## config.mk

```make
export PLATFORM = asap7
export DESIGN_NAME = seq4_stepper
export DESIGN_NICKNAME = d
export VERILOG_FILES = /design/src/rtl/seq4_stepper.sv
export SDC_FILE = /design/constraint.sdc
export NUM_CORES = 1
export LEC_CHECK = 0
export BUFFER_PORTS_ARGS = -buffer_cell BUFx2_ASAP7_75t_R
export CAP_MARGIN = 20
export CORE_UTILIZATION = 54
export CORNER = WC
export CTS_CLUSTER_SIZE = 24
export DETAILED_ROUTE_END_ITERATION = 10
export PLACE_DENSITY = 0.78
export SLEW_MARGIN = 20
export SYNTH_ARGS = -nofsm -noshare
export SYNTH_HDL_FRONTEND = slang
export SYNTH_SLANG_ARGS = --single-unit
export TNS_END_PERCENT = 30
```

## constraint.sdc

```tcl
# times in ps, capacitances in fF
create_clock -name clk -period 380 [get_ports clk]
set_input_delay 76 -clock clk [delete_from_list [all_inputs] [get_ports clk]]
set_output_delay 76 -clock clk [all_outputs]
set_load 2 [all_outputs]
```

## src/rtl/seq4_stepper.sv

```systemverilog
// seq4_stepper: four-phase state stepper (S0..S3) with a programmable
// per-state dwell, hold/freeze, and a one-cycle completion pulse.
// A run visits S0, S1, S2 and S3 once, then returns to idle and raises done.
module seq4_stepper #(
  parameter int DWELL_W = 4
) (
  input  logic               clk,
  input  logic               rst_n,
  input  logic               start,
  input  logic               hold,
  input  logic [DWELL_W-1:0] dwell,
  output logic [1:0]         st_code,
  output logic               st_valid,
  output logic               step,
  output logic               done,
  output logic               busy
);

  // Control FSM: idle waiting for start, or stepping through a run.
  typedef enum logic {
    IDLE = 1'b0,
    RUN  = 1'b1
  } fsm_t;

  // Encoded run states; the next state is always the code plus one.
  typedef enum logic [1:0] {
    S0 = 2'b00,
    S1 = 2'b01,
    S2 = 2'b10,
    S3 = 2'b11
  } code_t;

  localparam logic [DWELL_W-1:0] CNT_ZERO = '0;
  localparam logic [DWELL_W-1:0] CNT_ONE  = {{(DWELL_W-1){1'b0}}, 1'b1};

  fsm_t               fsm_q,   fsm_d;
  code_t              code_q,  code_d;
  logic [DWELL_W-1:0] cnt_q,   cnt_d;
  logic [DWELL_W-1:0] dwell_q, dwell_d;
  logic               step_q,  step_d;
  logic               done_q,  done_d;

  // Successor code in the S0 -> S3 order.
  function automatic code_t next_code(input code_t cur);
    logic [1:0] raw;
    raw = cur + 2'd1;
    return code_t'(raw);
  endfunction

  // State register; reset aborts any run at once without a done pulse.
  always_ff @(posedge clk or negedge rst_n) begin
    if (!rst_n) begin
      fsm_q   <= IDLE;
      code_q  <= S0;
      cnt_q   <= CNT_ZERO;
      dwell_q <= CNT_ZERO;
      step_q  <= 1'b0;
      done_q  <= 1'b0;
    end else begin
      fsm_q   <= fsm_d;
      code_q  <= code_d;
      cnt_q   <= cnt_d;
      dwell_q <= dwell_d;
      step_q  <= step_d;
      done_q  <= done_d;
    end
  end

  // Next-state logic: hold freezes everything, otherwise count down the
  // dwell, advance the code at zero, and leave the run after S3 expires.
  always_comb begin
    fsm_d   = fsm_q;
    code_d  = code_q;
    cnt_d   = cnt_q;
    dwell_d = dwell_q;
    step_d  = 1'b0;
    done_d  = 1'b0;
    case (fsm_q)
      IDLE: begin
        code_d = S0;
        if (start) begin
          // Dwell is captured here; later changes to the input are ignored.
          fsm_d   = RUN;
          cnt_d   = dwell;
          dwell_d = dwell;
        end
      end
      RUN: begin
        if (hold) begin
          // Frozen cycle: no counting, no step, no done.
        end else if (cnt_q != CNT_ZERO) begin
          cnt_d = cnt_q - CNT_ONE;
        end else if (code_q != S3) begin
          code_d = next_code(code_q);
          cnt_d  = dwell_q;
          step_d = 1'b1;
        end else begin
          fsm_d  = IDLE;
          code_d = S0;
          done_d = 1'b1;
        end
      end
      default: begin
        fsm_d  = IDLE;
        code_d = S0;
      end
    endcase
  end

  // Outputs come straight from flops so downstream decode sees clean levels.
  assign st_code  = code_q;
  assign st_valid = (fsm_q == RUN);
  assign busy     = (fsm_q == RUN);
  assign step     = step_q;
  assign done     = done_q;

endmodule

```

## asap7_excerpts/config.mk

```make
# Some lines of asap7/config.mk
# A value set with ?= is a default, which the design's own settings replace.
export DONT_USE_CELLS          = *x1p*_ASAP7* *xp*_ASAP7*
export DONT_USE_CELLS          += SDF* ICG*
export IO_PLACER_H             ?= M4
export IO_PLACER_V             ?= M5
export MIN_ROUTING_LAYER       ?= M2
export MIN_CLK_ROUTING_LAYER   ?= M4
export MAX_ROUTING_LAYER       ?= M7
```

## asap7_excerpts/tech.lef

```lef
# Some lines of asap7/lef/asap7_tech_1x_201209.lef
LAYER M2
  TYPE ROUTING ;
  DIRECTION HORIZONTAL ;
  WIDTH 0.018 ;
  PITCH 0.045 0.036 ;
END M2
LAYER M3
  TYPE ROUTING ;
  DIRECTION VERTICAL ;
  PITCH 0.036 ;
  WIDTH 0.018 ;
END M3
LAYER M4
  TYPE ROUTING ;
  DIRECTION HORIZONTAL ;
  PITCH 0.048 ;
  WIDTH 0.024 ;
END M4
LAYER M5
  TYPE ROUTING ;
  DIRECTION VERTICAL ;
  PITCH 0.048 ;
  WIDTH 0.024 ;
END M5
LAYER M6
  TYPE ROUTING ;
  DIRECTION HORIZONTAL ;
  PITCH 0.064 ;
  WIDTH 0.032 ;
END M6
LAYER M7
  TYPE ROUTING ;
  DIRECTION VERTICAL ;
  PITCH 0.064 ;
  WIDTH 0.032 ;
  TYPE ROUTING ;
  DIRECTION VERTICAL ;
END M7
# Some lines of asap7/lef/asap7sc7p5t_28_R_1x_220121a.lef
SITE asap7sc7p5t
  CLASS CORE ;
  SIZE 0.054 BY 0.270 ;
END asap7sc7p5t
```

## asap7_excerpts/setRC.tcl

```tcl
# Some lines of asap7/setRC.tcl
# Resistance in kohm and capacitance in fF, per um of wire. Final timing uses extracted values instead.
set_layer_rc -layer M2 -resistance 4.62311E-02 -capacitance 1.84542E-01
set_layer_rc -layer M3 -resistance 3.63251E-02 -capacitance 1.53955E-01
set_layer_rc -layer M4 -resistance 2.03083E-02 -capacitance 1.89434E-01
set_layer_rc -layer M5 -resistance 1.93005E-02 -capacitance 1.71593E-01
set_layer_rc -layer M6 -resistance 1.18619E-02 -capacitance 1.76146E-01
set_layer_rc -layer M7 -resistance 1.25311E-02 -capacitance 1.47030E-01
set_wire_rc -signal -resistance 3.23151E-02 -capacitance 1.73323E-01
set_wire_rc -clock -resistance 5.13971E-02 -capacitance 1.44549E-01
```

## asap7_excerpts/cells.lib

```liberty
/* An excerpt, not the whole library; the values are those that the flow read. Cells: for some kinds
   of gate, the type with the most total area after synthesis of run 1. It also covers part of the
   worst setup path after synthesis of run 1. Some of that path's arcs have their delay table, with
   only the index points near the path's slews and loads. Of an arc's conditions, only those that
   set its delay on the path are kept. Further tables are examples, with their first few index
   points only. Units and nominal conditions, the same in each file, are given once. Everything else
   is left out. */
/* asap7/lib/NLDM/asap7sc7p5t_INVBUF_RVT_SS_nldm_220122.lib.gz */
library (asap7sc7p5t_INVBUF_RVT_SS_nldm_211120) {
  delay_model : table_lookup;
  capacitive_load_unit (1,ff);
  leakage_power_unit : "1pW";
  time_unit : "1ps";
  voltage_unit : "1V";
  nom_temperature : 100;
  nom_voltage : 0.63;
  operating_conditions (PVT_0P63V_100C) {
    process : 1;
    temperature : 100;
    voltage : 0.63;
  }
  cell (INVx1_ASAP7_75t_R) {
    area : 0.04374;
    leakage_power () {
      value : 707.158;
    }
    pin (Y) {
      direction : output;
      function : "!A";
      max_capacitance : 46.08;
    }
    pin (A) {
      direction : input;
      capacitance : 0.578766;
    }
  }
}
/* asap7/lib/NLDM/asap7sc7p5t_SEQ_RVT_SS_nldm_220123.lib */
library (asap7sc7p5t_SEQ_RVT_SS_nldm_220123) {
  lu_table_template (delay_template_7x7) {
    variable_1 : input_net_transition;
    variable_2 : total_output_net_capacitance;
  }
  power_lut_template (passive_power_template_7x1) {
    variable_1 : input_transition_time;
  }
  cell (DFFASRHQNx1_ASAP7_75t_R) {
    area : 0.37908;
    leakage_power () {
      value : 4004.39;
    }
    pin (QN) {
      direction : output;
      function : "IQN";
      max_capacitance : 46.08;
      timing () {
        related_pin : "CLK";
        timing_sense : non_unate;
        timing_type : rising_edge;
        cell_rise (delay_template_7x7) {
          index_1 ("5, 10");
          index_2 ("1.44, 2.88, 5.76");
          values ( \
            "83.5419, 97.0244, 119.339", \
            "85.3986, 98.8772, 121.191" \
          );
        }
      }
    }
    pin (CLK) {
      direction : input;
      capacitance : 0.433982;
      internal_power () {
        when : "(!D * !RESETN * !SETN * !QN)";
        rise_power (passive_power_template_7x1) {
          index_1 ("5, 10, 20");
          values ( \
            "0.212268, 0.210696, 0.208206" \
          );
        }
      }
    }
    pin (D) {
      direction : input;
      capacitance : 0.527811;
    }
    pin (RESETN) {
      direction : input;
      capacitance : 0.704025;
    }
    pin (SETN) {
      direction : input;
      capacitance : 1.02641;
    }
    ff (IQN,IQNN) {
      clear : "!SETN";
      clocked_on : "CLK";
      next_state : "!D";
      preset : "!RESETN";
    }
  }
}
/* asap7/lib/NLDM/asap7sc7p5t_SIMPLE_RVT_SS_nldm_211120.lib.gz */
library (asap7sc7p5t_SIMPLE_RVT_SS_nldm_211120) {
  lu_table_template (delay_template_7x7_x1) {
    variable_1 : input_net_transition;
    variable_2 : total_output_net_capacitance;
  }
  power_lut_template (power_template_7x7_x1) {
    variable_1 : input_transition_time;
    variable_2 : total_output_net_capacitance;
  }
  cell (AND2x2_ASAP7_75t_R) {
    area : 0.08748;
    pin (Y) {
      direction : output;
      function : "(A * B)";
      max_capacitance : 92.16;
      timing () {
        related_pin : "B";
        timing_sense : positive_unate;
        timing_type : combinational;
        cell_rise (delay_template_7x7_x1) {
          index_1 ("20, 40");
          index_2 ("1.44, 2.88");
          values ( \
            "32.8624, 38.5289", \
            "39.1545, 44.7979" \
          );
        }
      }
    }
    pin (A) {
      direction : input;
      capacitance : 0.447496;
    }
    pin (B) {
      direction : input;
      capacitance : 0.490388;
    }
  }
  cell (AND3x1_ASAP7_75t_R) {
    area : 0.08748;
    pin (Y) {
      direction : output;
      function : "(A * B * C)";
      max_capacitance : 46.08;
      timing () {
        related_pin : "C";
        timing_sense : positive_unate;
        timing_type : combinational;
        cell_rise (delay_template_7x7_x1) {
          index_1 ("40, 80");
          index_2 ("2.88, 5.76, 11.52");
          values ( \
            "57.3482, 76.3289, 113.352", \
            "63.8947, 83.0765, 120.132" \
          );
        }
      }
    }
    pin (A) {
      direction : input;
      capacitance : 0.548668;
    }
    pin (B) {
      direction : input;
      capacitance : 0.511133;
    }
    pin (C) {
      direction : input;
      capacitance : 0.510343;
    }
  }
  cell (AND4x2_ASAP7_75t_R) {
    area : 0.11664;
    pin (Y) {
      direction : output;
      function : "(A * B * C * D)";
      max_capacitance : 92.16;
      timing () {
        related_pin : "A";
        timing_sense : positive_unate;
        timing_type : combinational;
        cell_rise (delay_template_7x7_x1) {
          index_1 ("40, 80");
          index_2 ("2.88, 5.76");
          values ( \
            "64.5856, 76.6289", \
            "75.9417, 88.0075" \
          );
        }
      }
    }
    pin (A) {
      direction : input;
      capacitance : 0.551918;
    }
    pin (B) {
      direction : input;
      capacitance : 0.510145;
    }
    pin (C) {
      direction : input;
      capacitance : 0.506516;
    }
    pin (D) {
      direction : input;
      capacitance : 0.524189;
    }
  }
  cell (NAND2x1_ASAP7_75t_R) {
    area : 0.08748;
    leakage_power () {
      value : 1019.9;
    }
    pin (Y) {
      direction : output;
      function : "(!A) + (!B)";
      max_capacitance : 46.08;
      internal_power () {
        related_pin : "B";
        rise_power (power_template_7x7_x1) {
          index_1 ("5, 10, 20");
          index_2 ("0.72, 1.44, 2.88");
          values ( \
            "0.154834, 0.159677, 0.1632", \
            "0.148475, 0.154539, 0.158739", \
            "0.143537, 0.146808, 0.152931" \
          );
        }
      }
    }
    pin (A) {
      direction : input;
      capacitance : 0.924899;
    }
    pin (B) {
      direction : input;
      capacitance : 0.924444;
    }
  }
  cell (XNOR2x1_ASAP7_75t_R) {
    area : 0.17496;
    pin (Y) {
      direction : output;
      function : "(A * B) + (!A * !B)";
      max_capacitance : 46.08;
      timing () {
        related_pin : "B";
        timing_sense : positive_unate;
        timing_type : combinational;
        when : "A";
        cell_rise (delay_template_7x7_x1) {
          index_1 ("40, 80, 160");
          index_2 ("0.72, 1.44, 2.88");
          values ( \
            "36.5161, 39.725, 45.3417", \
            "44.2024, 47.5741, 53.3591", \
            "55.515, 59.0825, 65.1423" \
          );
        }
      }
    }
    pin (A) {
      direction : input;
      capacitance : 1.3931;
    }
    pin (B) {
      direction : input;
      capacitance : 1.40192;
    }
  }
}
```

* After elaboration in Yosys (flattened, before gate mapping)
Index checks and enable logic that the tools add are counted.
** Word-level totals
- Register bits :: 13
- Input port bits :: 8
- Logic and storage cells :: 39
** Operators by class
- Add/subtract/negate cells :: 2
- Equal/unequal tests :: 5
- Mux-type cells :: 21
- Bitwise logic cells :: 1
- Reductions and logical operators :: 4
** Operators with widths (count)
- two-way mux 4 bit :: 4
- two-way mux 1 bit :: 11
- != test 2 bit (second input constant) :: 4
- case mux 4 bit (2 select lines) :: 1
- two-way mux 2 bit :: 3
- case mux 2 bit (2 select lines) :: 1
- AND reduction 2 bit :: 2
- nonzero test 4 bit :: 1
- subtractor 4 x 1 -> 4 bit (second input constant) :: 1
- != test 3 x 1 -> 1 bit (second input constant) :: 1
- AND reduction 3 bit :: 1
- adder 2 x 1 -> 2 bit (second input constant) :: 1
- case mux 1 bit (2 select lines) :: 1
- inverter 1 bit :: 1

* Depth between registers and ports, before layout
Gate-level depths: netlist of run 1.
- Depth after elaboration :: 5
- Mapped depth :: 6
- Mapped depth without buffers :: 4

* Worst setup path before layout of run 1
Ideal clock, no wire load.
- Kind :: register to register
- From :: reg cnt_q[0]
- To :: reg code_q[1], in the netlist st_code[1]
- Setup time :: 34.2 ps
- Arrival time :: 299.7 ps
- Setup slack :: 46.1 ps
- Cell stages (with the launch flop) :: 5
- Cell sequence :: DFFASRHQNx1 AND4x2 AND3x1 XNOR2x1 AND2x2
** Between the ends
- Word-level cells in the longest chain between the ends :: 3
** Ends and longest elaborated chain
- start, declared :: line 38 : logic [DWELL_W-1:0] cnt_q, cnt_d;
- start signal, assigned :: line 62 : cnt_q <= cnt_d;
- nonzero test 4 bit :: line 91 : end else if (cnt_q != CNT_ZERO) begin
- != test 2 bit (no source line)
- AND reduction 2 bit (no source line)
- end signal, assigned :: line 61 : code_q <= code_d;
- end, declared :: line 37 : code_t code_q, code_d;
Every way passes these cells.
A chain may end at the register's enable or synchronous reset.

* Worst setup path in the final report of run 1
- From :: reg fsm_q, in the netlist busy
- To :: out busy
** RTL lines
- start, declared :: line 36 : fsm_t fsm_q, fsm_d;
- start signal, assigned :: line 60 : fsm_q <= fsm_d;
- end, declared :: line 16 : output logic busy
No word-level cell between the ends.

* The excerpt's cells in the synthesized netlist of run 1
** Instances and area
- DFFASRHQNx1 :: count 13, area 4.928 um^2
- NAND2x1 :: count 7, area 0.612 um^2
- INVx1 :: count 13, area 0.569 um^2
- AND3x1 :: count 4, area 0.350 um^2
- AND4x2 :: count 2, area 0.233 um^2
- AND2x2 :: count 2, area 0.175 um^2
- XNOR2x1 :: count 1, area 0.175 um^2
- other types (19) :: count 32, area 3.674 um^2
- all cells :: count 74, area 10.716 um^2

* Slew, load and delay along the worst setup path after synthesis of run 1
Ideal clock, no wire load.
** Start of the path
- Kind :: register to register
- Clock arrival at the launching flip-flop :: 0.0 ps
** Arc by arc
- DFFASRHQNx1 :: arc CLK to QN, transitions rise to rise, input slew 0.0 ps, fanout 5, load capacitance 3.05 fF, cell delay 96.5 ps
- AND4x2 :: arc A to Y, transitions rise to rise, input slew 64.5 ps, fanout 5, load capacitance 3.36 fF, cell delay 73.5 ps
- AND3x1 :: arc C to Y, transitions rise to rise, input slew 40.7 ps, fanout 3, load capacitance 3.07 fF, cell delay 58.7 ps
- XNOR2x1 :: arc B to Y, transitions rise to rise, input slew 52.3 ps, fanout 1, load capacitance 0.49 fF, cell delay 37.8 ps
- AND2x2 :: arc B to Y, transitions rise to rise, input slew 32.3 ps, fanout 1, load capacitance 0.53 fF, cell delay 33.2 ps
** At the end point
- Arrival time :: 299.7 ps
- Data required time :: 345.8 ps
- Setup slack :: 46.1 ps

==> run_results.csv, run 1 <==
group,metric,value,unit
run_status,status,"completed",
clock_network,holdBufCountCts,0,
drt,wl_per_cell,1.38,µm
worst_setup_path,start_kind,"flop",
power,total_power,0.000145,W
yosys,syn-cell-area,10.7,µm²
final_layout,antenna_cells,0,
timing,final_max_slew_viol_count,0,
power,ir_worst_vdd,0.00311,V
yosys,ys_ff_latch,13,
timing,max_slew_margin,73.3,%
worst_setup_path,end_kind,"output port",
clock_network,tritoncts,"built",
global_route,grtUsageTotal,6.18,%
drt,drc,0,
die,initial_core_util,56.0,%
clock_network,cts_root_buf,"BUFx2",
worst_setup_path,r2r_cells,4,
timing,finalHoldViolations,0,
final_layout,layout-drive-gt1-share,37.7,%
drt,drtIter0Drc,23,
die,core_area,19.1,µm²
final_layout,nets,115,
worst_setup_path,critPathMaxFanout,8,
worst_setup_path,ff2ff_setup_slack,38,ps
place,gp_congestion,0.493,
clock_network,ctsResizeCount,0,
worst_setup_path,r2r_end,"st_code[1]$_DFFE_PN0P_",
die,die_w,6.45,µm
die,dieArea,41.7,µm²
timing,fin_crit_sh,95.8,%
drt,dr.pass1.iters,4,
place,placed_cell_area,13.1,µm²
final_layout,final_util,70.4,%
yosys,yosysWarnings,1,
drt,avgViaCountPerCell,5.66,
timing,setup_violations,0,
timing,worst_pin_slew,85.5,ps
yosys,ys_seq_area_share,46.0,%
timing,skew,5.21,ps
place,io_buffers,13,
clock_network,cts_buffer_depth,2,
die,rows,16,
worst_setup_path,cp.required,304,ps
clock_network,clk_latency,62,ps
timing,setup_ws,16.0,ps
drt,routed_wl,190,µm
timing,fin_tns_setup,0,ps
worst_setup_path,cp_data_arrival_time,288,ps
final_layout,synthToLayoutAreaGrowth,25.7,%
place,dpl_worst_slack,30.6,ps
drt,via_count,781,
clock_network,cts_made_buffers,3,
worst_setup_path,timing.rr.start,"cnt_q[2]$_DFFE_PN0P_",
yosys,netlist_instances,74,
clock_network,clock-sinks,13,
yosys,synth_compound_area_share,23.1,%
yosys,synth_comb_area_leader,"compound AO/OA/AOI/OAI gates",
yosys,yosys.area_share.adder,0,%
worst_setup_path,crit_type,"flop to output port",
job,max-cap-violations,0,
yosys,synth_xor_xnor_area_share,1.63,%
final_layout,stdcell_area,13.5,µm²
die,io_pins,14,
clock_network,clk_pin_slew,37,ps
hold_path,hp-class,"primary input to async pin",
timing,fin_crit,364,ps
timing,fmax,2.75,GHz
die,fp.dieH,6.45,µm
yosys,synth_cell_types,26,
clock_network,cts_setup_buffers,1,
global_route,grt_pass1_wl,324,µm
place,dp_hpwl,151,µm
power,powerDensity,10800,mW/mm²
yosys,avgSynthCellArea,0.145,µm²
global_route,first_global_vias,745,
global_route,grt_max_degree,14,
global_route,overflow,0,
clock_network,htreeDepth,1,
yosys,yosys.area_share.simple,18.1,%
power,p_leak,127,nW
timing,rsz0062_at_grt,"no",
drt,drtAntennaViolNets,0,
## flip-flops by register name (all words and copies together), names as in the netlist
signal   flops
busy         1
cnt_q        4
done         1
dwell_q      4
st_code      2
step         1
## cell usage after synthesis
library cell,n,area share [%]
OAI21x1,1,1.1
TIEHIx1,1,0.41
AND2x2,2,1.6
INVx1,13,5.3
AND3x1,4,3.3
AO32x1,3,3.3
AO221x1,1,1.4
AOI21x1,2,2.2
AOI22x1,2,2.7
NOR2x1,1,0.82
OR2x6,1,1.6
OA211x2,1,1.1
AO221x2,2,3.0
DFFASRHQNx1,13,46
BUFx2,2,1.4
AO22x1,1,1.2
INVx2,1,0.54
NOR3x1,1,1.5
AND4x2,2,2.2
AND2x4,1,1.4
BUFx3,1,0.82
XNOR2x1,1,1.6
AO21x1,3,2.4
BUFx6f,2,2.7
OA21x2,5,4.8
NAND2x1,7,5.7
## worst max-delay path: stages (launching register included)
cell and delay (ps):
DFFASRHQNx1 106, INVx2 41, BUFx2 44, BUFx2 34
## stage by stage
stage | hold slack, ps | std cells
6_report | 12.8 | 138
4_1_cts | 13.6 | 138
3_5_place_dp | 90.5 | 133
2_1_floorplan | 47.8 | 86
5_1_grt | 10.1 | 138
3_3_place_gp | 90.2 | 133
## where the power goes
part	leakage (nW)	internal [W]	total, W	switching (W)
clock network	3.77	0.00000829	0.0000183	0.0000100
logic	91.1	0.0000371	0.0000704	0.0000332
registers	31.8	0.0000472	0.0000564	0.00000925
total	127	0.0000926	0.000145	0.0000525
## routing by layer
metal | track usage, % | share of wire [%] | wire length, µm | vias up
M7 | 0 | 0 | 0 | -
M6 | 0 | 0 | 0 | 0
M5 | 3.11 | 4.2 | 8 | 0
M4 | 2.12 | 6.8 | 13 | 12
M3 | 12.6 | 53 | 100 | 45
M2 | 12.5 | 35 | 67 | 428
M1 | - | - | - | 296
## cell type report
cell class | instances | area, µm²
Timing Repair Buffer | 21 | 1.53
Fill cell | 95 | 5.66
Sequential cell | 13 | 4.93
Clock buffer | 4 | 0.292
Tie cell | 13 | 0.569
Inverter | 14 | 0.627
Tap cell | 32 | 0.933
Multi-Input combinational cell | 41 | 4.59
## cell usage in the layout (no fill, tap or decap)
master	count
AO21x1	3
AOI21x1	2
XNOR2x1	1
AO32x1	3
INVx1	13
AO221x1	1
NOR3x1	1
OA211x2	1
AOI22x1	2
AND2x4	1
OR2x6	1
DFFASRHQNx1	13
AND2x2	2
BUFx2	25
NOR2x1	1
AO22x1	1
AND3x1	4
TIEHIx1	13
AND4x2	2
NAND2x1	7
AO221x2	2
OA21x2	5
INVx2	1
OAI21x1	1
## how the worst max path moves through the flow
stage | startpoint | cells past startpoint | end | slack (ps)
6_report | busy$_DFF_PN0_ | 3 | busy | 16
5_1_grt | busy$_DFF_PN0_ | 3 | busy | 7
4_1_cts | busy$_DFF_PN0_ | 3 | busy | 19
3_5_place_dp | busy$_DFF_PN0_ | 4 | cnt_q[2]$_DFFE_PN0P_ | 31
3_3_place_gp | busy$_DFF_PN0_ | 4 | cnt_q[2]$_DFFE_PN0P_ | 38
2_1_floorplan | cnt_q[0]$_DFFE_PN0P_ | 4 | st_code[1]$_DFFE_PN0P_ | 46
## kinds of logic after synthesis
kind of cell    after synthesis
simple gates                 19
xor+xnor                      1
flops                        13
buf+inv                      19
compound gates               21
other cells                   1
(Power assumes the default switching activity.)
==> run 2, diff against run 1 <==
--- a/config.mk
+++ b/config.mk
@@ -12,8 +12,9 @@
 export CTS_CLUSTER_SIZE = 24
 export DETAILED_ROUTE_END_ITERATION = 10
 export PLACE_DENSITY = 0.78
+export REMOVE_ABC_BUFFERS = 1
 export SLEW_MARGIN = 20
 export SYNTH_ARGS = -nofsm -noshare
 export SYNTH_HDL_FRONTEND = slang
 export SYNTH_SLANG_ARGS = --single-unit
-export TNS_END_PERCENT = 30
+export TNS_END_PERCENT = 5
==> run 2 against run 1 <==
Against the previous run: flip-flop and latch count unchanged; combinational power barely moved; clock skew decreased by 0.58 ps; sequential power shrank 0.9%.
==> run_results.csv, run 2 (same netlist as run 1, synthesis figures left out) <==
group,metric,value,unit
timing,worst_pin_slew,85.4,ps
drt,via_count,774,
die,io_pins,14,
power,ir_worst_vdd,0.00376,V
drt,dr.pass1.iters,2,
clock_network,clock-sinks,13,
power,powerDensity,10800,mW/mm²
timing,fin_tns_setup,0,ps
drt,wl_per_cell,1.23,µm
die,dieArea,41.7,µm²
worst_setup_path,cp_data_arrival_time,370,ps
timing,setup_violations,0,
timing,fmax,2.96,GHz
drt,avgViaCountPerCell,5.65,
clock_network,clk_pin_slew,36,ps
clock_network,htreeDepth,1,
final_layout,stdcell_area,13.4,µm²
global_route,overflow,0,
global_route,grt_pass1_wl,293,µm
global_route,first_global_vias,719,
die,initial_core_util,56.0,%
global_route,grtUsageTotal,5.47,%
worst_setup_path,end_kind,"flop",
worst_setup_path,ff2ff_setup_slack,42,ps
place,placed_cell_area,13.0,µm²
die,rows,16,
final_layout,synthToLayoutAreaGrowth,25.2,%
run_status,status,"completed",
worst_setup_path,start_kind,"flop",
worst_setup_path,timing.rr.start,"cnt_q[2]$_DFFE_PN0P_",
timing,skew,4.63,ps
die,fp.dieH,6.45,µm
clock_network,clk_latency,61,ps
final_layout,nets,114,
final_layout,antenna_cells,0,
timing,fin_crit,338,ps
timing,fin_crit_sh,88.9,%
clock_network,tritoncts,"built",
final_layout,layout_commonest_cell,"BUFx2",
power,p_leak,127,nW
place,dp_hpwl,137,µm
die,core_area,19.1,µm²
hold_path,hp-class,"primary input to async pin",
worst_setup_path,crit_type,"flop to flop",
drt,drtIter0Drc,5,
final_layout,layout_common_cells,"BUFx2 (23), INVx1 (13), DFFASRHQNx1 (13), TIEHIx1 (13), NAND2x1 (7)",
job,max-cap-violations,0,
clock_network,cts_root_buf,"BUFx2",
die,die_w,6.45,µm
clock_network,cts_made_buffers,3,
drt,drc,0,
place,io_buffers,13,
drt,drtAntennaViolNets,0,
worst_setup_path,critPathLaunch,"cnt_q[2]$_DFFE_PN0P_",
timing,fin_hold_ws,14.7,ps
clock_network,cts_buffer_depth,2,
worst_setup_path,critPathMaxFanout,5,
global_route,grt_max_degree,14,
drt,routed_wl,169,µm
place,gp_congestion,0.472,
timing,max_slew_margin,73.3,%
final_layout,layout-drive-gt1-share,37.1,%
final_layout,final_util,70.1,%
timing,rsz0062_at_grt,"no",
timing,finalHoldViolations,0,
worst_setup_path,cp.required,412,ps
timing,final_max_slew_viol_count,0,
==> run 2: cell types whose count changed in the layout (fill, tap and decap cells not counted) <==
cell / delta
BUFx3: +1
BUFx2: -2
==> run 2: cell type report <==
cell class                 instances  area [µm²]
tie                               13       0.569
multi-input combinational         41        4.59
timing repair buffer              20        1.47
sequential                        13        4.93
fill                             111        5.72
inverter                          14       0.627
clock buffer                       4       0.292
tap                               32       0.933
==> run 2: where the power goes <==
group | internal (W) | switching [W]
Clock | 0.00000830 | 0.00000983
Combinational | 0.0000371 | 0.0000330
Sequential | 0.0000472 | 0.00000875
Total | 0.0000926 | 0.0000516
==> run 2: worst paths after layout <==
path                                          endpoint  depth (start not counted)
max in group asynchronous       dwell_q[3]$_DFFE_PN0P_                          1
worst min register to register  dwell_q[3]$_DFFE_PN0P_                          2
worst max register to register  st_code[1]$_DFFE_PN0P_                          4
worst min-delay path              cnt_q[2]$_DFFE_PN0P_                          1
worst max-delay path            st_code[1]$_DFFE_PN0P_                          4
min in group clk                dwell_q[0]$_DFFE_PN0P_                          2
==> run 2: repair_timing <==
action / CTS / global route
setup buffers: 0 / 1
gates resized for setup: 0 / 0
hold buffers: 0 / 0
setup endpoints to repair: 0 / 2
==> run 2: critical path, stage by stage (launching register included) <==
cell and delay, ps:
DFFASRHQNx1 99, AND4x2 74, AND3x1 62, XNOR2x1 39, AND2x2 34
==> run 2: per-stage QoR <==
step                      std cells  total power, W  setup slack (ps)
final                           137        0.000144              42.3
after global routing            137        0.000150              37.7
after CTS                       136        0.000144              6.64
after detailed placement        132        0.000126              33.0
after global placement          132        0.000126              38.9
after floorplan                  81        0.000110             -9.75
==> run 2: per-layer routing <==
| layer | track usage (%) | up-vias | wire length [µm] |
|---|---|---|---|
| M1 | - | 295 | - |
| M2 | 11.0 | 418 | 61 |
| M7 | 0 | - | 0 |
| M5 | 2.59 | 0 | 9 |
| M3 | 11.1 | 49 | 82 |
| M6 | 0 | 0 | 0 |
| M4 | 2.12 | 12 | 15 |
==> run 3, diff against run 2 <==
--- a/config.mk
+++ b/config.mk
@@ -5,13 +5,14 @@
 export SDC_FILE = /design/constraint.sdc
 export NUM_CORES = 1
 export LEC_CHECK = 0
+export ABC_AREA = 1
 export BUFFER_PORTS_ARGS = -buffer_cell BUFx2_ASAP7_75t_R
 export CAP_MARGIN = 20
-export CORE_UTILIZATION = 54
+export CORE_UTILIZATION = 55
 export CORNER = WC
 export CTS_CLUSTER_SIZE = 24
 export DETAILED_ROUTE_END_ITERATION = 10
-export PLACE_DENSITY = 0.78
+export PLACE_DENSITY = 0.79
 export REMOVE_ABC_BUFFERS = 1
 export SLEW_MARGIN = 20
 export SYNTH_ARGS = -nofsm -noshare
==> run 3 against run 2 <==
Against the previous run: utilization grew 0.26 points; register-to-register slack lost 10 ps; non-clock buffer count shrank 2; design area grew 12%; wire length grew 11%; via count grew 1.9%; global-route usage grew 0.62 points; combinational power grew 60%; critical path type unchanged; largest power group unchanged.
==> run_results.csv, run 3 <==
group,metric,value,unit
worst_setup_path,ff2ff_setup_slack,32,ps
place,io_buffers,13,
drt,avgViaCountPerCell,5.06,
worst_setup_path,timing.rr.start,"busy$_DFF_PN0_",
yosys,yosys.area_share.adder,0,%
timing,fin_crit,348,ps
run_status,status,"completed",
drt,dr.pass1.iters,2,
global_route,grt_max_degree,14,
place,gp_congestion,0.500,
worst_setup_path,cp.required,413,ps
yosys,ys_seq_area_share,40.6,%
worst_setup_path,critPathMaxFanout,4,
worst_setup_path,end_kind,"flop",
drt,drc,0,
yosys,synth_cell_types,18,
clock_network,htreeDepth,1,
die,die_w,6.70,µm
final_layout,layout-drive-gt1-share,27.0,%
drt,m2Wirelength,64,µm
final_layout,layout_common_cells,"BUFx2 (20), NAND2x1 (17), INVx1 (14)",
yosys,synth_common_cells,"NAND2x1 (17), INVx1 (14), DFFASRHQNx1 (13)",
drt,top_layer,"M5",
timing,final_max_slew_viol_count,0,
worst_setup_path,critPathSlowestCell,"DFFASRHQNx1",
global_route,grt_pass1_wl,332,µm
worst_setup_path,start_kind,"flop",
yosys,yosysWarnings,1,
drt,wl_m4,17,µm
final_layout,antenna_cells,0,
drt,via_count,789,
worst_setup_path,critPathLaunch,"busy$_DFF_PN0_",
drt,wl_per_cell,1.21,µm
yosys,async_reset_ff_share,100,%
yosys,ys_ff_latch,13,
yosys,avgSynthCellArea,0.135,µm²
timing,skew,4.35,ps
clock_network,clk_latency,61,ps
yosys,synth_compound_area_share,16.0,%
final_layout,layout_commonest_cell,"BUFx2",
drt,drtIter0Drc,2,
timing,worst_pin_slew,85.9,ps
power,total_power,0.000194,W
clock_network,clk_pin_slew,36,ps
die,rows,17,
final_layout,synthToLayoutAreaGrowth,23.7,%
yosys,synthTopCellsByArea,"DFFASRHQNx1 (41%), NAND2x1 (12%), NOR2x1 (7.2%), AOI21x1 (6.7%), INVx1 (5.0%)",
worst_setup_path,cp_common_cell,"NOR2x1",
timing,fin_hold_ws,13.5,ps
yosys,netlist_instances,90,
timing,setup_ws,31.9,ps
timing,finalHoldViolations,0,
final_layout,final_util,70.4,%
drt,drtAntennaViolNets,0,
clock_network,ctsResizeCount,0,
final_layout,nets,131,
global_route,first_global_vias,784,
drt,routed_wl,188,µm
yosys,synth_comb_area_leader,"simple AND/OR/NAND/NOR gates",
job,max-cap-violations,0,
clock_network,clock-sinks,13,
clock_network,cts_made_buffers,3,
place,dpl_worst_slack,28.2,ps
timing,setup_violations,0,
worst_setup_path,cp_data_arrival_time,381,ps
worst_setup_path,cp_cell_sequence,"BUFx3 -> NOR2x1 -> NOR2x1 -> AOI21x1 -> OAI21x1 -> NAND2x1",
clock_network,cts_root_buf,"BUFx2",
timing,rsz0062_at_grt,"no",
yosys,yosysTopAreaCell,"DFFASRHQNx1",
worst_setup_path,r2r_cells,6,
yosys,synth.top_cell.area_share,40.6,%
clock_network,tritoncts,"built",
power,powerDensity,12900,mW/mm²
die,fp.dieH,6.70,µm
die,initial_core_util,56.9,%
yosys,synth_most_common_cell,"NAND2x1",
yosys,synth_xor_xnor_area_share,1.32,%
yosys,syn-cell-area,12.1,µm²
hold_path,hp-class,"primary input to async pin",
timing,max_slew_margin,73.2,%
worst_setup_path,r2r_end,"cnt_q[3]$_DFFE_PN0P_",
yosys,yosys.area_share.simple,33.9,%
timing,fmax,2.87,GHz
worst_setup_path,crit_type,"flop to flop",
global_route,grtUsageTotal,6.09,%
place,placed_cells,150,
timing,fin_crit_sh,91.6,%
place,dp_hpwl,157,µm
final_layout,instances_no_fill,156,
worst_setup_path,slowest_delay,113,ps
power,ir_worst_vdd,0.00473,V
die,dieArea,44.8,µm²
die,io_pins,14,
power,p_leak,133,nW
clock_network,holdBufCountCts,0,
global_route,overflow,0,
drt,wl_m3,99,µm
yosys,synth_flop_cell,"DFFASRHQNx1",
clock_network,cts_buffer_depth,2,
die,core_area,21.3,µm²
-- run 3: power by group --
group          total (W)  leakage (nW)  internal (W)  switching [W]
logic           0.000112          98.0     0.0000464      0.0000660
clock network  0.0000183          3.77    0.00000830     0.00000999
registers      0.0000629          31.1     0.0000504      0.0000125
-- run 3: worst max-delay path by stage --
stage / end / slack [ps] / cells after the start
after detailed placement: cnt_q[3]$_DFFE_PN0P_ / 28 / 6
after global placement: cnt_q[3]$_DFFE_PN0P_ / 35 / 6
after floorplan: cnt_q[3]$_DFFE_PN0P_ / -2 / 6
after global routing: cnt_q[3]$_DFFE_PN0P_ / 19 / 6
final: cnt_q[3]$_DFFE_PN0P_ / 32 / 6
after CTS: cnt_q[3]$_DFFE_PN0P_ / 35 / 6
-- run 3: layout make-up --
cell class,instances,area (µm²)
Sequential cell,13,4.93
Inverter,15,0.671
Clock buffer,4,0.292
Multi-Input combinational cell,59,6.21
Timing Repair Buffer,18,1.34
Tie cell,13,0.569
Fill cell,115,6.31
Tap cell,34,0.991
-- run 3: stage by stage --
stage | setup TNS, ps | cell area (µm²)
after global placement | 0 | 14.5
final | 0 | 15.0
after floorplan | -1.86 | 12.4
after CTS | 0 | 15.0
after detailed placement | 0 | 14.5
after global routing | 0 | 15.0
-- run 3: metal layers --
layer  GRT usage [%]  up-vias
M7                 0        -
M6                 0        0
M5              2.09        0
M4              2.92       11
M3              12.9       37
M2              11.9      416
M1                 -      325
-- run 3: timing repair --
| action | CTS | global route |
|---|---|---|
| setup buffers | 2 | 0 |
| endpoints found under the hold margin | 0 | 0 |
| setup endpoints to repair | 2 | 0 |
-- run 3: critical path: cells and delay by family (launching register included) --
| kind | cells | cell delay [ps] |
|---|---|---|
| flip-flops | 1 | 113 |
| AND/OR/NAND/NOR | 3 | 84 |
| AO/OA/AOI/OAI | 2 | 76 |
| buffers and inverters | 1 | 47 |
-- run 3: kinds of logic after synthesis --
logic type / count (synthesis)
AOI/OAI and AO/OA: 18
xor gates and xnor gates: 1
buffers and inverters: 17
DFF: 13
other: 1
and+or+nand+nor: 40
